<file path="src/rtl/qsfp_i2c_target.sv">
// QSFP management-interface I2C target at 7-bit address DEV_ADDR.
// Conditions the raw SCL/SDA pins, detects START/STOP, and runs a byte-level
// protocol engine that backs the module memory map with an external byte RAM.
// Byte 127 doubles as the upper-page select register.
module qsfp_i2c_target #(
  parameter logic [6:0] DEV_ADDR   = 7'h50,
  parameter int         FILTER_LEN = 3
) (
  input  logic        clk,
  input  logic        reset_n,
  input  logic        scl_i,
  input  logic        sda_i,
  output logic        sda_oe,
  output logic [15:0] mem_addr,
  output logic        mem_rden,
  input  logic [7:0]  mem_rdata,
  output logic        mem_wren,
  output logic [7:0]  mem_wdata,
  output logic [7:0]  page_sel,
  output logic        busy
);

  localparam logic [2:0] S_IDLE     = 3'd0;
  localparam logic [2:0] S_ADDR     = 3'd1;
  localparam logic [2:0] S_ADDR_ACK = 3'd2;
  localparam logic [2:0] S_WR_BYTE  = 3'd3;
  localparam logic [2:0] S_WR_ACK   = 3'd4;
  localparam logic [2:0] S_RD_BYTE  = 3'd5;
  localparam logic [2:0] S_RD_ACK   = 3'd6;
  localparam logic [2:0] S_IGNORE   = 3'd7;

  localparam logic [3:0] FILT_LAST = 4'(FILTER_LEN - 1);

  // Pin conditioning state: synchronizers, stability filters, previous values.
  logic [1:0] scl_sync_q, scl_sync_d, sda_sync_q, sda_sync_d;
  logic [3:0] scl_cnt_q, scl_cnt_d, sda_cnt_q, sda_cnt_d;
  logic       scl_f_q, scl_f_d, sda_f_q, sda_f_d;
  logic       scl_p_q, scl_p_d, sda_p_q, sda_p_d;

  // Protocol state.
  logic [2:0]  state_q, state_d;
  logic [2:0]  bit_cnt_q, bit_cnt_d;
  logic [7:0]  shift_q, shift_d;
  logic        first_byte_q, first_byte_d;
  logic [7:0]  ptr_q, ptr_d;
  logic [7:0]  page_sel_q, page_sel_d;
  logic        sda_oe_q, sda_oe_d;
  logic        busy_q, busy_d;
  logic [15:0] mem_addr_q, mem_addr_d;
  logic        mem_rden_q, mem_rden_d;
  logic        mem_wren_q, mem_wren_d;
  logic [7:0]  mem_wdata_q, mem_wdata_d;
  logic        rd_load_q, rd_load_d;

  logic       scl_rise, scl_fall, start_det, stop_det;
  logic [7:0] rx_byte;

  // Synchronize both pins, then only follow a pin after FILTER_LEN agreeing samples.
  always_comb begin
    // NOTE: every combinational output gets a default first so no path can infer a latch.
    scl_sync_d = {scl_sync_q[0], scl_i};
    sda_sync_d = {sda_sync_q[0], sda_i};
    scl_f_d    = scl_f_q;
    sda_f_d    = sda_f_q;
    scl_cnt_d  = 4'd0;
    sda_cnt_d  = 4'd0;
    scl_p_d    = scl_f_q;
    sda_p_d    = sda_f_q;
    if (scl_sync_q[1] != scl_f_q) begin
      if (scl_cnt_q == FILT_LAST) scl_f_d = scl_sync_q[1];
      else                        scl_cnt_d = scl_cnt_q + 4'd1;
    end
    if (sda_sync_q[1] != sda_f_q) begin
      if (sda_cnt_q == FILT_LAST) sda_f_d = sda_sync_q[1];
      else                        sda_cnt_d = sda_cnt_q + 4'd1;
    end
  end

  assign scl_rise  = scl_f_q & ~scl_p_q;
  assign scl_fall  = ~scl_f_q & scl_p_q;
  assign start_det = scl_f_q & scl_p_q & sda_p_q & ~sda_f_q;
  assign stop_det  = scl_f_q & scl_p_q & ~sda_p_q & sda_f_q;
  assign rx_byte   = {shift_q[6:0], sda_f_q};

  // Protocol engine: bits sampled on SCL rise, SDA drive changed on SCL fall.
  always_comb begin
    state_d      = state_q;
    bit_cnt_d    = bit_cnt_q;
    shift_d      = shift_q;
    first_byte_d = first_byte_q;
    ptr_d        = ptr_q;
    page_sel_d   = page_sel_q;
    sda_oe_d     = sda_oe_q;
    busy_d       = busy_q;
    mem_addr_d   = mem_addr_q;
    mem_rden_d   = 1'b0;
    mem_wren_d   = 1'b0;
    mem_wdata_d  = mem_wdata_q;
    rd_load_d    = mem_rden_q;

    // Read data arrives the cycle after the strobe; it becomes the next TX byte.
    if (rd_load_q) shift_d = mem_rdata;

    if (start_det) begin
      state_d   = S_ADDR;
      busy_d    = 1'b1;
      sda_oe_d  = 1'b0;
      bit_cnt_d = 3'd0;
    end else if (stop_det) begin
      state_d  = S_IDLE;
      busy_d   = 1'b0;
      sda_oe_d = 1'b0;
    end else begin
      case (state_q)
        S_ADDR: if (scl_rise) begin
          shift_d = rx_byte;
          if (bit_cnt_q == 3'd7) begin
            bit_cnt_d = 3'd0;
            state_d   = (rx_byte[7:1] == DEV_ADDR) ? S_ADDR_ACK : S_IGNORE;
          end else bit_cnt_d = bit_cnt_q + 3'd1;
        end
        S_ADDR_ACK: begin
          if (scl_fall) sda_oe_d = 1'b1;
          if (scl_rise) begin
            bit_cnt_d = 3'd0;
            if (shift_q[0]) begin
              mem_rden_d = 1'b1;
              state_d    = S_RD_BYTE;
            end else begin
              first_byte_d = 1'b1;
              state_d      = S_WR_BYTE;
            end
          end
        end
        S_WR_BYTE: begin
          if (scl_fall) sda_oe_d = 1'b0;
          if (scl_rise) begin
            shift_d = rx_byte;
            if (bit_cnt_q == 3'd7) begin
              bit_cnt_d = 3'd0;
              state_d   = S_WR_ACK;
              if (first_byte_q) begin
                ptr_d        = rx_byte;
                first_byte_d = 1'b0;
              end else begin
                mem_wren_d  = 1'b1;
                mem_addr_d  = {(ptr_q[7] ? page_sel_q : 8'h00), ptr_q};
                mem_wdata_d = rx_byte;
                if (ptr_q == 8'd127) page_sel_d = rx_byte;
                ptr_d = ptr_q + 8'd1;
              end
            end else bit_cnt_d = bit_cnt_q + 3'd1;
          end
        end
        S_WR_ACK: begin
          if (scl_fall) sda_oe_d = 1'b1;
          if (scl_rise) state_d = S_WR_BYTE;
        end
        S_RD_BYTE: begin
          if (scl_fall) begin
            sda_oe_d = ~shift_q[7];
            shift_d  = {shift_q[6:0], 1'b0};
          end
          if (scl_rise) begin
            if (bit_cnt_q == 3'd7) begin
              bit_cnt_d = 3'd0;
              state_d   = S_RD_ACK;
            end else bit_cnt_d = bit_cnt_q + 3'd1;
          end
        end
        S_RD_ACK: begin
          if (scl_fall) sda_oe_d = 1'b0;
          if (scl_rise) begin
            if (!sda_f_q) begin
              ptr_d      = ptr_q + 8'd1;
              mem_rden_d = 1'b1;
              state_d    = S_RD_BYTE;
            end else state_d = S_IGNORE;
          end
        end
        default: if (scl_fall) sda_oe_d = 1'b0;
      endcase
    end

    // A read strobe always addresses the pointer value it leaves behind.
    if (mem_rden_d) mem_addr_d = {(ptr_d[7] ? page_sel_q : 8'h00), ptr_d};
  end

  // Pin conditioning registers; an idle bus is high on both lines.
  always_ff @(posedge clk or negedge reset_n) begin
    if (!reset_n) begin
      scl_sync_q <= 2'b11;
      sda_sync_q <= 2'b11;
      scl_cnt_q  <= 4'd0;
      sda_cnt_q  <= 4'd0;
      scl_f_q    <= 1'b1;
      sda_f_q    <= 1'b1;
      scl_p_q    <= 1'b1;
      sda_p_q    <= 1'b1;
    end else begin
      // NOTE: state registers use non-blocking assignment so every flop samples pre-edge values.
      scl_sync_q <= scl_sync_d;
      sda_sync_q <= sda_sync_d;
      scl_cnt_q  <= scl_cnt_d;
      sda_cnt_q  <= sda_cnt_d;
      scl_f_q    <= scl_f_d;
      sda_f_q    <= sda_f_d;
      scl_p_q    <= scl_p_d;
      sda_p_q    <= sda_p_d;
    end
  end

  // Protocol registers; reset releases SDA and cancels any pending strobe at once.
  always_ff @(posedge clk or negedge reset_n) begin
    if (!reset_n) begin
      state_q      <= S_IDLE;
      bit_cnt_q    <= 3'd0;
      shift_q      <= 8'h00;
      first_byte_q <= 1'b0;
      ptr_q        <= 8'h00;
      page_sel_q   <= 8'h00;
      sda_oe_q     <= 1'b0;
      busy_q       <= 1'b0;
      mem_addr_q   <= 16'h0000;
      mem_rden_q   <= 1'b0;
      mem_wren_q   <= 1'b0;
      mem_wdata_q  <= 8'h00;
      rd_load_q    <= 1'b0;
    end else begin
      state_q      <= state_d;
      bit_cnt_q    <= bit_cnt_d;
      shift_q      <= shift_d;
      first_byte_q <= first_byte_d;
      ptr_q        <= ptr_d;
      page_sel_q   <= page_sel_d;
      sda_oe_q     <= sda_oe_d;
      busy_q       <= busy_d;
      mem_addr_q   <= mem_addr_d;
      mem_rden_q   <= mem_rden_d;
      mem_wren_q   <= mem_wren_d;
      mem_wdata_q  <= mem_wdata_d;
      rd_load_q    <= rd_load_d;
    end
  end

  assign sda_oe    = sda_oe_q;
  assign mem_addr  = mem_addr_q;
  assign mem_rden  = mem_rden_q;
  assign mem_wren  = mem_wren_q;
  assign mem_wdata = mem_wdata_q;
  assign page_sel  = page_sel_q;
  assign busy      = busy_q;

endmodule
</file>
<file path="config.mk">
export PLATFORM = asap7
export DESIGN_NAME = qsfp_i2c_target
export DESIGN_NICKNAME = d
export VERILOG_FILES = /design/src/rtl/qsfp_i2c_target.sv
export SDC_FILE = /design/constraint.sdc
export NUM_CORES = 1
export LEC_CHECK = 0
export BUFFER_PORTS_ARGS = -buffer_cell BUFx2_ASAP7_75t_R
export CAP_MARGIN = 10
export CORE_ASPECT_RATIO = 0.6
export CORE_UTILIZATION = 60
export CORNER = BC
export DETAILED_ROUTE_END_ITERATION = 12
export GPL_TIMING_DRIVEN = 1
export PLACE_DENSITY = 0.82
export SYNTH_ARGS = -nofsm -noshare
export SYNTH_HDL_FRONTEND = slang
export SYNTH_SLANG_ARGS = --single-unit
export TNS_END_PERCENT = 1
</file>
<file path="constraint.sdc">
# times in ps, capacitances in fF
create_clock -name clk -period 745 [get_ports clk]
set_clock_uncertainty 10 [all_clocks]
set_input_delay 37.25 -clock clk [delete_from_list [all_inputs] [get_ports clk]]
set_output_delay 37.25 -clock clk [all_outputs]
set_load 1 [all_outputs]
</file>
Word level (Yosys, flattened, before mapping)
Cells that the tools add are included.
{"block": "classes", "n_addsub": 4, "mul": 0, "div_mod_pow": 0, "magnitude_cmp": 0, "eq_ne": 33, "n_shift": 0, "mux": 74, "bitwise_logic": 15, "n_reduce_logical": 20}
{"cell": "$mux W16", "count": 7}
{"cell": "$mux W8", "count": 14}
{"cell": "$mux W3", "count": 18}
{"cell": "$ne A4 B4 Y1 const B", "count": 9}
{"cell": "$pmux W8 S2", "count": 2}
{"cell": "$mux W1", "count": 23}
{"cell": "$pmux W3 S6", "count": 1}
{"cell": "$mux W4", "count": 4}
{"cell": "$ne A2 B2 Y1 const B", "count": 7}
{"cell": "$reduce_and A7 Y1", "count": 2}
{"cell": "$eq A3 B3 Y1 const B", "count": 4}
{"cell": "$reduce_and A6 Y1", "count": 2}
{"cell": "$reduce_and A10 Y1", "count": 1}
{"cell": "$reduce_bool A2 Y1", "count": 5}
{"cell": "$add A4 B1 Y4 const B", "count": 2}
{"cell": "$add A8 B1 Y8 const B", "count": 1}
{"cell": "$eq A4 B2 Y1 const B", "count": 2}
{"cell": "$eq A8 B7 Y1 const B", "count": 1}
{"cell": "$not A1 Y1", "count": 8}
{"cell": "$reduce_bool A8 Y1", "count": 1}
{"cell": "$and A1 B1 Y1", "count": 7}
{"cell": "$eq A7 B7 Y1 const B", "count": 1}
{"cell": "$eq A3 B2 Y1 const B", "count": 2}
{"cell": "$ne A3 B3 Y1 const B", "count": 2}
{"cell": "14 further kinds", "count": 20}
{"block": "word_totals", "regBits": 76, "latch_bits": 0, "mem_bits_rw": 0, "romBits": 0, "in_bits": 12, "out_inout_bits": 36, "wordCells": 167, "memories": 0}

Logic depth before layout (Yosys ltp)
Gate-level depths: netlist of run 1.
{"block": "depth", "ltp_word": 9, "depth_mapped": 10, "ltp_nobuf": 6}

Least setup slack after synthesis of run 1
No wires, ideal clock.
{"block": "synth_timing", "path_type": "register to register", "start": "register state_q[0]", "end": "register page_sel_q[0] (netlist: page_sel[0])", "setup_ps": 14.7, "arrival_ps": 226.1, "required_time_ps": 720.3, "setup_slack_ps": 494.2, "stages_incl_launch_ff": 11, "path_buffers": 4, "synth_period_minus_slack_ps": 250.8, "cell_sequence": "DFFASRHQNx1 BUFx6f OR4x1 OR5x1 BUFx6f OR2x6 BUFx12f OR2x2 BUFx3 NAND2x1 OA21x2"}
{"block": "synth_between", "elab_chain_len": 2}
{"item": "start, declared", "line_no": "41", "rtl": "logic [2:0] state_q, state_d;"}
{"item": "start signal, assigned", "line_no": "230", "rtl": "state_q <= state_d;"}
{"item": "$eq A3 B2 Y1", "line_no": "114", "rtl": "case (state_q)"}
{"item": "$reduce_and A7 Y1 (no line)"}
{"item": "end signal, assigned", "line_no": "235", "rtl": "page_sel_q <= page_sel_d;"}
{"item": "end, declared", "line_no": "46", "rtl": "logic [7:0] page_sel_q, page_sel_d;"}
No other way between the ends.
A chain may end at the register's enable or synchronous reset.

Final worst setup path of run 1
{"block": "layout_timing", "start": "register state_q[0]", "end": "register mem_addr_q[13] (netlist: mem_addr[13])"}
{"block": "layout_between", "elab_chain_len": 6, "elab_cells_between_ends": 18, "classes_between": "eq/ne (6); mux (8); reduce/logical (4)"}
{"item": "$eq A3 B3 Y1 or $eq A3 B2 Y1 (tied branches)", "line_no": "114"}
{"item": "$pmux W1 S2 or $pmux W8 S2 (tied branches)", "line_no": "114"}
{"item": "$mux W1 or $mux W8 (tied branches)", "line_no": "109", "rtl": "end else if (stop_det) begin"}
{"item": "$mux W1 or $mux W8 (tied branches)", "line_no": "104", "rtl": "if (start_det) begin"}
{"item": "$ne A2 B2 Y1 (no line), or another cell as far along"}
{"item": "$reduce_and A6 Y1 (no line) or $mux W16 (tied branches)"}
{"item": "end signal, assigned", "line_no": "238", "rtl": "mem_addr_q <= mem_addr_d;"}
{"item": "end, declared", "line_no": "49", "rtl": "logic [15:0] mem_addr_q, mem_addr_d;"}
Several ways; a longest one is shown, not always the timed one.

==> flow_metrics.py, run 1 <==
metrics = {
    "drt": {
        "num_vias": 4354,
        "drt_iter0_drc": 111,
        "ant_nets": 0,
        "via_per_inst": 7.103,
        "routed-wl-m4_um": 197,
        "drt-m2-wl_um": 415,
        "firstDrtPassIters": 4,
        "wirelength_mm": 1.150,
        "wl_m3_um": 512,
        "drc": 0,
        "wire_per_inst_um": 1.876,
    },
    "clock_tree": {
        "htree_levels": 3,
        "cts_max_path_buffers": 2,
        "cts_root_buffer": "BUFx4",
        "tritoncts": "done",
        "clk_pin_slew_worst_paths_ps": 18,
        "cts.sinks": 76,
        "insertion_delay_ps": 48,
        "cts_made_buffers": 9,
        "cts_resized": 0,
    },
    "yosys": {
        "yosysWarningCount": 1,
        "syn_avg_cell_area_um2": 0.1403,
        "ys_seq_elements": 76,
        "syn-cell-area_um2": 62.30,
        "syn_inst": 444,
        "seq_area_frac_synth_pct": 46.24,
        "yosysUniqueCellTypes": 31,
        "yosys_most_used_dff": "DFFASRHQNx1",
        "synth-async-reset-ratio_pct": 100.0,
    },
    "global_routing": {
        "first_global_vias": 3855,
        "grt_overflow": 0,
        "grt_max_degree": 54,
        "grt_usage_pct": 9.646,
        "grt_pass1_wl_mm": 1.857,
    },
    "floorplan": {
        "pin_count": 48,
        "start_util_pct": 62.80,
        "die-area_um2": 149.9,
        "row_count": 28,
        "die_x_um": 15.16,
        "die_h_um": 9.893,
        "fp.coreArea_um2": 99.20,
    },
    "setup_path": {
        "arrival_ps": 371,
        "cpMaxStageDelayCell": "DFFASRHQNx1",
        "slowest_delay_ps": 82,
        "cp_max_fo": 23,
        "cp.required_ps": 770,
        "worstSetupPathType": "register to register",
        "endpoint_kind": "register",
        "crit_path_start_kind": "register",
        "path_cells": "INVx1 -> AND2x2 -> AND4x1 -> NAND2x1 -> OAI22x1 -> AO21x2",
    },
    "place": {
        "portBuffers": 47,
        "place_congestion": 0.5585,
        "place_area_um2": 67.74,
        "dp_hpwl_um": 852.1,
    },
    "layout": {
        "final_area_um2": 69.94,
        "area_delta_synth_final_pct": 12.26,
        "mostFrequentLayoutCells": "DFFASRHQNx1 (76), TIEHIx1 (76), INVx1 (65), BUFx2 (54), NAND2x1 (47)",
        "multiInputGateArea_um2": 27.61,
        "seqCellArea_um2": 28.81,
        "final_nets": 564,
        "drive_gt1_share_pct": 28.73,
        "nFillCells": 511,
        "antennaDiodeCount": 0,
    },
    "sta": {
        "min_period_ps": 346.5,
        "final.setup.tns_ps": 0,
        "hold_violations": 0,
        "period_share_pct": 46.51,
        "setup_viol": 0,
        "worst_slew_pin_slew_ps": 147.3,
        "finalMaxSlewViolations": 0,
        "rsz0062_at_grt": "false",
        "max_slew_margin_pct": 53.98,
        "fmax_mhz": 2886,
    },
    "pwr": {
        "leakage_nw": 34.53,
        "p_sw_mw": 0.2118,
        "p_sw_share_pct": 42.43,
        "p_int_mw": 0.2874,
        "power_density_nw_per_um2": 7139,
        "clkPwrFrac_pct": 20.5,
        "combPwrFrac_pct": 36.9,
        "ir_worst_vdd_mv": 2.096,
        "pwr-share-seq_pct": 42.7,
    },
    "flow_run": {
        "cap_violations": 0,
    },
    "outcome": {
        "run_status": "finished, final reports clean",
    },
    "min_path": {
        "hold_class": "input port to asynchronous set/reset pin",
    },
}
worst max-delay path: cells and delay by family, from the launching register on:
kind                   cells  cell delay (ps)
AO/OA/AOI/OAI              2               36
flip-flops                 1               82
AND/OR/NAND/NOR            3              158
buffers and inverters      1               39
per-layer routing:
metal  global-route usage, %  vias up
M7                         0        -
M4                     5.517       37
M5                     2.152        2
M1                         -     1616
M2                     23.78     2347
M3                     16.52      352
M6                         0        0
logic make-up (layout without fill, tap and decap cells):
group / count (synthesis) / in the layout / share of synthesized area [%]
compound gates: 122 / 122 / 21.88
other cells: 1 / 76 / 0.07021
simple gates: 140 / 140 / 20.64
flops: 76 / 76 / 46.24
buf+inv: 98 / 136 / 9.361
xor+xnor: 7 / 7 / 1.802
registers in the layout, summed over array words and instances, names as in the netlist, 2 cells and up:
register	flops
sda_cnt_q	4
scl_sync_q	2
page_sel	8
mem_wdata	8
shift_q	8
ptr_q	8
state_q	3
mem_addr	16
bit_cnt_q	3
sda_sync_q	2
scl_cnt_q	4
power groups by stage:
stage | registers [mW] | logic [mW] | clock network, mW
2_1_floorplan | 0.171 | 0.215 | 0
3_3_place_gp | 0.215 | 0.179 | 0
3_5_place_dp | 0.215 | 0.182 | 0
4_1_cts | 0.212 | 0.183 | 0.102
5_1_grt | 0.216 | 0.192 | 0.107
6_report | 0.213 | 0.184 | 0.102
stage by stage:
stage	std cells	utilization [%]	hold slack, ps	total power, mW	setup slack (ps)
after global routing	613	70.50	0.8213	0.5148	389.8
after detailed placement	590	68.28	21.46	0.3976	407.2
final	613	70.50	0.5417	0.4993	398.5
after global placement	590	68.28	20.90	0.3938	412.3
after CTS	613	70.50	1.779	0.4980	404.4
after floorplan	519	-	1.458	0.3861	494.2
area by class of cell:
| type | count | area share (%) |
|---|---|---|
| well taps | 56 | 2.335 |
| multi-input cells | 269 | 39.48 |
| repair buffers | 55 | 5.754 |
| clock inverters | 5 | 0.6045 |
| inverters | 65 | 4.065 |
| tie cells | 76 | 4.753 |
| clock buffers | 11 | 1.814 |
| flip-flops and latches | 76 | 41.19 |
Yosys cell counts, types with 3 or more instances:
| master | n | area, um^2 |
|---|---|---|
| DFFASRHQNx1 | 76 | 28.81 |
| INVx1 | 65 | 2.843 |
| NAND2x1 | 47 | 4.112 |
| OA21x2 | 42 | 4.287 |
| BUFx2 | 25 | 1.823 |
| AO21x1 | 21 | 1.837 |
| NOR2x1 | 20 | 1.750 |
| OAI22x1 | 19 | 2.770 |
| OR3x1 | 19 | 1.662 |
| AND3x1 | 13 | 1.137 |
| OR4x1 | 12 | 1.225 |
| AND2x2 | 10 | 0.8748 |
| OA211x2 | 10 | 1.166 |
| AO21x2 | 9 | 0.9185 |
| OAI21x1 | 9 | 1.050 |
| OR2x2 | 7 | 0.6124 |
| XOR2x2 | 6 | 0.9623 |
| AO221x1 | 5 | 0.7290 |
| AND4x1 | 4 | 0.4082 |
| AOI21x1 | 4 | 0.4666 |
| BUFx3 | 4 | 0.3499 |
| NAND2x2 | 3 | 0.4374 |
| OR5x1 | 3 | 0.3499 |
final timing paths:
check / depth (start not counted) / slack, ps / start / end
max reg2reg: 6 / 399 / state_q[0] / mem_addr[13]
min in group clk: 3 / 6 / mem_rdata[6] / shift_q[6]
max in group asynchronous: 3 / 600 / reset_n / sda_f_q
min: 2 / 0.5 / reset_n / mem_rden
min reg2reg: 1 / 22 / sda_sync_q[0] / sda_sync_q[1]
max: 6 / 399 / state_q[0] / mem_addr[13]
repair_timing:
| action | in CTS | in global routing |
|---|---|---|
| hold buffers | 7 | 0 |
| setup buffers | 0 | 0 |
| hold endpoints to repair | 18 | 0 |
| endpoints found under the setup margin | 0 | 0 |
(Power assumes the default switching activity.)
==> inputs of run 2 (changes only) <==
--- a/config.mk
+++ b/config.mk
@@ -5,6 +5,7 @@
 export SDC_FILE = /design/constraint.sdc
 export NUM_CORES = 1
 export LEC_CHECK = 0
+export ABC_AREA = 1
 export BUFFER_PORTS_ARGS = -buffer_cell BUFx2_ASAP7_75t_R
 export CAP_MARGIN = 10
 export CORE_ASPECT_RATIO = 0.6
==> constraint.sdc (replaced) <==
# times in ps, capacitances in fF
create_clock -name clk -period 320 [get_ports clk]
set_clock_uncertainty 10 [all_clocks]
set_input_delay 16 -clock clk [delete_from_list [all_inputs] [get_ports clk]]
set_output_delay 16 -clock clk [all_outputs]
set_load 1 [all_outputs]
==> flow_metrics.py, run 2 <==
metrics = {
    "pwr": {
        "ir_worst_vdd_mv": 4.381,
        "p_sw_mw": 0.5272,
        "p_int_mw": 0.6855,
        "power_density_nw_per_um2": 16450,
        "leakage_nw": 36.15,
        "clkPwrFrac_pct": 22.5,
        "combPwrFrac_pct": 40.6,
        "pwr-share-seq_pct": 36.8,
        "p_sw_share_pct": 43.47,
    },
    "setup_path": {
        "path_cells": "INVx4 -> NAND2x2 -> INVx3 -> NAND2x2 -> NOR3x2 -> NOR2x1 -> INVx1 -> AND2x2 -> OAI21x1 -> NAND2x1",
        "cpMaxStageDelayCell": "DFFASRHQNx1",
        "cpMostUsedCell": "NAND2x2",
        "worstSetupPathType": "register to register",
        "cp_num_buf_inv": 3,
        "cp_max_fo": 11,
        "critical-path-top-delay-family": "simple AND/OR/NAND/NOR gates",
        "slowest_delay_ps": 65,
        "endpoint_kind": "register",
        "r2r_setup_slack_ps": 53,
        "arrival_ps": 291,
        "cp.required_ps": 344,
        "crit_path_start_kind": "register",
    },
    "global_routing": {
        "first_global_vias": 3871,
        "grt_pass1_wl_mm": 1.843,
        "grt_max_degree": 25,
        "grt_overflow": 0,
        "grt_usage_pct": 9.664,
    },
    "clock_tree": {
        "cts_resized": 0,
        "cts_max_path_buffers": 2,
        "cts.sinks": 76,
        "postCtsHoldBufs": 28,
        "postCtsSetupBuffers": 0,
        "insertion_delay_ps": 48,
        "clk_pin_slew_worst_paths_ps": 18,
        "htree_levels": 3,
        "cts_made_buffers": 9,
        "cts_root_buffer": "BUFx4",
        "tritoncts": "done",
    },
    "sta": {
        "final.setup.tns_ps": 0,
        "rsz0062_at_grt": "false",
        "setup_viol": 0,
        "hold_violations": 0,
        "fmax_mhz": 3749,
        "max_slew_margin_pct": 75.38,
        "min_period_ps": 266.7,
        "worst_slew_pin_slew_ps": 78.77,
        "finalMaxSlewViolations": 0,
        "period_share_pct": 83.35,
    },
    "floorplan": {
        "row_count": 28,
        "start_util_pct": 62.97,
        "die_h_um": 9.887,
        "die-area_um2": 149.7,
        "pin_count": 48,
        "die_x_um": 15.15,
        "fp.coreArea_um2": 98.79,
    },
    "drt": {
        "firstDrtPassIters": 3,
        "ant_nets": 0,
        "via_per_inst": 6.427,
        "wire_per_inst_um": 1.724,
        "drt_iter0_drc": 64,
        "wirelength_mm": 1.141,
        "num_vias": 4255,
        "drc": 0,
    },
    "place": {
        "portBuffers": 47,
        "place_congestion": 0.5838,
        "place_area_um2": 69.50,
        "dp_hpwl_um": 859.5,
    },
    "flow_run": {
        "cap_violations": 0,
    },
    "min_path": {
        "hold_class": "input port to asynchronous set/reset pin",
    },
    "yosys": {
        "synth.most_common_cell": "INVx1",
        "synth-async-reset-ratio_pct": 100.0,
        "synth_commonest_cells": "INVx1 (87), DFFASRHQNx1 (76), NOR2x1 (49), AO21x1 (33), NAND2x1 (33)",
        "ys_seq_elements": 76,
        "syn_inst": 448,
        "yosys.area.top_type": "DFFASRHQNx1",
        "synthTopCellsByArea": "DFFASRHQNx1 (46%), NOR2x1 (6.9%), INVx1 (6.1%), OAI21x1 (6.0%), AO21x1 (4.6%)",
        "syn-cell-area_um2": 62.21,
        "yosys_most_used_dff": "DFFASRHQNx1",
        "seq_area_frac_synth_pct": 46.31,
        "yosysUniqueCellTypes": 34,
        "syn_avg_cell_area_um2": 0.1389,
        "yosys.area.top_type_share_pct": 46.31,
        "yosysWarningCount": 1,
    },
    "layout": {
        "final_area_um2": 73.73,
        "largest_reg_flops": 16,
        "area_delta_synth_final_pct": 18.51,
        "final_common_cell": "INVx1",
        "antennaDiodeCount": 0,
        "drive_gt1_share_pct": 26.24,
        "mostFrequentLayoutCells": "INVx1 (87), DFFASRHQNx1 (76), TIEHIx1 (76), BUFx2 (76), NOR2x1 (49)",
        "final_nets": 613,
    },
    "outcome": {
        "run_status": "finished, final reports clean",
    },
}
## run 2: cell count changes after synthesis, moves of 9 or more
cell,previous run,this run
OAI21x1,9,32
AND2x2,10,21
OA211x2,10,0
AO21x2,9,0
OR3x1,19,8
OA21x2,42,6
NOR2x1,20,49
INVx1,65,87
NAND2x1,47,33
AO21x1,21,33
BUFx2,25,6
OAI22x1,19,4
## run 2: logic make-up (layout without fill, tap and decap cells)
logic type	Yosys count	in the layout	synth area share (%)
xor gates and xnor gates	6	6	1.547
AOI/OAI and AO/OA	95	95	17.01
other	1	76	0.07031
DFF	76	76	46.31
buffers and inverters	109	192	9.655
and+or+nand+nor	161	161	25.40
## run 2: metrics by stage
| step | std cells | hold WS [ps] | total power, mW | worst slack (ps) | util (%) |
|---|---|---|---|---|---|
| after floorplan | 523 | -19.79 | 0.8795 | 95.50 | - |
| after global placement | 618 | 7.076 | 0.9245 | 63.44 | 70.35 |
| after detailed placement | 618 | 7.113 | 0.9325 | 59.15 | 70.35 |
| after CTS | 662 | 1.286 | 1.209 | 54.83 | 74.63 |
| after global routing | 662 | 2.005 | 1.246 | 44.19 | 74.63 |
| final | 662 | 4.305 | 1.213 | 53.27 | 74.63 |
## run 2: area by class of cell
| class | instances | area, um^2 |
|---|---|---|
| clock buffer | 13 | 1.691 |
| sequential | 76 | 28.81 |
| timing repair buffer | 80 | 5.905 |
| fill | 502 | 25.06 |
| inverter | 96 | 4.520 |
| tap | 56 | 1.633 |
| clock inverter | 3 | 0.4957 |
| multi-input combinational | 262 | 27.35 |
| tie | 76 | 3.324 |
## run 2: final timing paths
check / startpoint / endpoint / depth (start not counted)
worst max-delay path: state_q[1] / mem_addr[4] / 10
worst min-delay path: reset_n / sda_p_q / 4
worst max register to register: state_q[1] / mem_addr[4] / 10
worst min register to register: scl_sync_q[0] / scl_sync_q[1] / 1
max in group asynchronous: reset_n / scl_sync_q[0] / 5
min in group clk: scl_i / scl_sync_q[0] / 5
## run 2: power by group through the flow
stage               Sequential [mW]  Combinational (mW)  Clock, mW
floorplan                     0.415               0.464          0
global placement              0.451               0.473          0
detailed placement            0.452               0.480          0
CTS                           0.445               0.490      0.274
global route                  0.451               0.512      0.284
finish                        0.447               0.493      0.273
## run 2: worst min-delay path, stage by stage
cell	delay, ps
BUFx2	10
BUFx2	11
BUFx2	11
BUFx2	25
## run 2: metal layers
| layer | share of wire [%] | routed length, um | track usage, % | up-vias |
|---|---|---|---|---|
| M1 | - | - | - | 1626 |
| M2 | 40 | 452 | 24.01 | 2322 |
| M3 | 47 | 533 | 17.87 | 272 |
| M4 | 11 | 126 | 3.194 | 35 |
| M5 | 2.5 | 28 | 2.515 | 0 |
| M6 | 0 | 0 | 0 | 0 |
| M7 | 0 | 0 | 0 | - |
==> inputs of run 3 (changes only) <==
--- a/config.mk
+++ b/config.mk
@@ -5,15 +5,15 @@
 export SDC_FILE = /design/constraint.sdc
 export NUM_CORES = 1
 export LEC_CHECK = 0
-export ABC_AREA = 1
+export ABC_AREA = 0
 export BUFFER_PORTS_ARGS = -buffer_cell BUFx2_ASAP7_75t_R
 export CAP_MARGIN = 10
 export CORE_ASPECT_RATIO = 0.6
-export CORE_UTILIZATION = 60
+export CORE_UTILIZATION = 54
 export CORNER = BC
 export DETAILED_ROUTE_END_ITERATION = 12
 export GPL_TIMING_DRIVEN = 1
-export PLACE_DENSITY = 0.82
+export PLACE_DENSITY = 0.78
 export SYNTH_ARGS = -nofsm -noshare
 export SYNTH_HDL_FRONTEND = slang
 export SYNTH_SLANG_ARGS = --single-unit
==> constraint.sdc (replaced) <==
# times in ps, capacitances in fF
create_clock -name clk -period 230 [get_ports clk]
set_clock_uncertainty 10 [all_clocks]
set_input_delay 11.5 -clock clk [delete_from_list [all_inputs] [get_ports clk]]
set_output_delay 11.5 -clock clk [all_outputs]
set_load 1 [all_outputs]
==> flow_metrics.py, run 3 (synthesized netlist as in run 1, its figures left out) <==
metrics = {
    "sta": {
        "max_slew_margin_pct": 68.67,
        "fmax_mhz": 4355,
        "setup_viol": 0,
        "worst_slew_pin_slew_ps": 100.2,
        "period_share_pct": 99.84,
        "finalMaxSlewViolations": 0,
        "min_period_ps": 229.6,
        "final.setup.tns_ps": 0,
        "hold_violations": 0,
        "rsz0062_at_grt": "true",
    },
    "drt": {
        "firstDrtPassIters": 4,
        "wirelength_mm": 1.281,
        "via_per_inst": 6.851,
        "ant_nets": 0,
        "num_vias": 4789,
        "drc": 0,
        "wire_per_inst_um": 1.833,
        "drt_iter0_drc": 146,
    },
    "layout": {
        "antennaDiodeCount": 0,
        "final_common_cell": "BUFx2",
        "seqCellArea_um2": 28.81,
        "largest_reg_flops": 16,
        "mostFrequentLayoutCells": "BUFx2 (79), DFFASRHQNx1 (76), TIEHIx1 (76), INVx1 (65), BUFx3 (50)",
        "nFillCells": 570,
        "finalNonFillerCells": 699,
        "area_delta_synth_final_pct": 24.50,
        "drive_gt1_share_pct": 38.03,
        "final_nets": 646,
        "multiInputGateArea_um2": 27.63,
    },
    "clock_tree": {
        "cts.sinks": 76,
        "cts_max_path_buffers": 2,
        "tritoncts": "done",
        "insertion_delay_ps": 48,
        "cts_root_buffer": "BUFx4",
        "clk_pin_slew_worst_paths_ps": 19,
        "cts_made_buffers": 9,
        "htree_levels": 3,
    },
    "floorplan": {
        "fp.coreArea_um2": 112.0,
        "die-area_um2": 163.7,
        "die_h_um": 10.32,
        "start_util_pct": 55.64,
        "row_count": 30,
        "die_x_um": 15.87,
        "pin_count": 48,
    },
    "global_routing": {
        "grt_max_degree": 21,
        "grt_overflow": 0,
        "top_usage_layer": "M2",
        "first_global_vias": 4244,
        "grt_usage_pct": 9.858,
        "m2_usage_pct": 26.03,
        "gr-usage-m4_pct": 3.468,
        "use_m3_pct": 17.33,
        "grt_pass1_wl_mm": 2.073,
    },
    "place": {
        "dp_hpwl_um": 980.1,
        "portBuffers": 47,
        "place_congestion": 0.6072,
        "placed_cells": 649,
    },
    "setup_path": {
        "worstSetupPathType": "register to register",
        "arrival_ps": 254,
        "crit_path_start_kind": "register",
        "cp.required_ps": 254,
        "endpoint_kind": "register",
        "cp_max_fo": 8,
    },
    "flow_run": {
        "cap_violations": 0,
    },
    "pwr": {
        "ir_worst_vdd_mv": 6.367,
        "power_mw": 1.827,
        "leakage_nw": 42.48,
        "power_density_nw_per_um2": 23550,
    },
    "min_path": {
        "hold_class": "input port to asynchronous set/reset pin",
    },
    "outcome": {
        "run_status": "finished, final reports clean",
    },
}
## run 3: report_power, final
part	leakage [nW]	internal [mW]	switching (mW)	total, mW
logic	32.8	0.434	0.454	0.888
registers	8.09	0.483	0.0888	0.572
clock network	1.55	0.182	0.185	0.368
## run 3: repair_timing
| item | CTS | global route |
|---|---|---|
| resized for setup | 0 | 1 |
| setup buffers | 0 | 2 |
| hold buffers | 31 | 1 |
| endpoints found under the setup margin | 0 | 14 |
| hold endpoints to repair | 36 | 1 |
## run 3: final cells by class
class                      instances  share of cell area (%)
clock buffer                      12                   2.011
sequential                        76                   37.14
tap                               60                   2.256
tie                               76                   4.286
inverter                          65                   3.665
clock inverter                     4                  0.4511
timing repair buffer             137                   14.57
multi-input combinational        269                   35.62
## run 3: worst paths after layout
| path | slack (ps) | startpoint | cells after the start | to |
|---|---|---|---|---|
| worst max-delay path | 0.4 | state_q[1] | 7 | mem_addr[3] |
| worst min-delay path | 4 | reset_n | 5 | shift_q[2] |
| worst max register to register | 0.4 | state_q[1] | 7 | mem_addr[3] |
| worst min register to register | 19 | sda_sync_q[0] | 1 | sda_sync_q[1] |
| max in group asynchronous | 151 | reset_n | 5 | scl_sync_q[1] |
| min in group clk | 5 | mem_rdata[4] | 5 | shift_q[4] |
## run 3: critical path, cell delays in order, from the launching register on
cell	delay (ps)
DFFASRHQNx1	53
BUFx6f	21
OR5x1	43
BUFx6f	21
OAI21x1	17
AND3x1	21
OR2x2	16
AO21x1	13
## run 3: routing by layer
| metal | wire [um] | part of all wire [%] | vias to the layer above |
|---|---|---|---|
| M1 | - | - | 1780 |
| M2 | 488 | 38 | 2606 |
| M3 | 573 | 45 | 369 |
| M4 | 195 | 15 | 34 |
| M5 | 25 | 2.0 | 0 |
| M6 | 0 | 0 | 0 |
| M7 | 0 | 0 | - |
## run 3: stage by stage
stage	instance area [um^2]	worst slack [ps]	hold WS (ps)	utilization, %
global route	77.57	-3.085	2.814	69.27
finish	77.57	0.3774	3.655	69.27
global placement	73.13	5.391	2.539	65.31
CTS	77.30	1.037	0.1926	69.04
floorplan	65.64	-15.63	-24.29	-
detailed placement	73.13	6.062	2.610	65.31
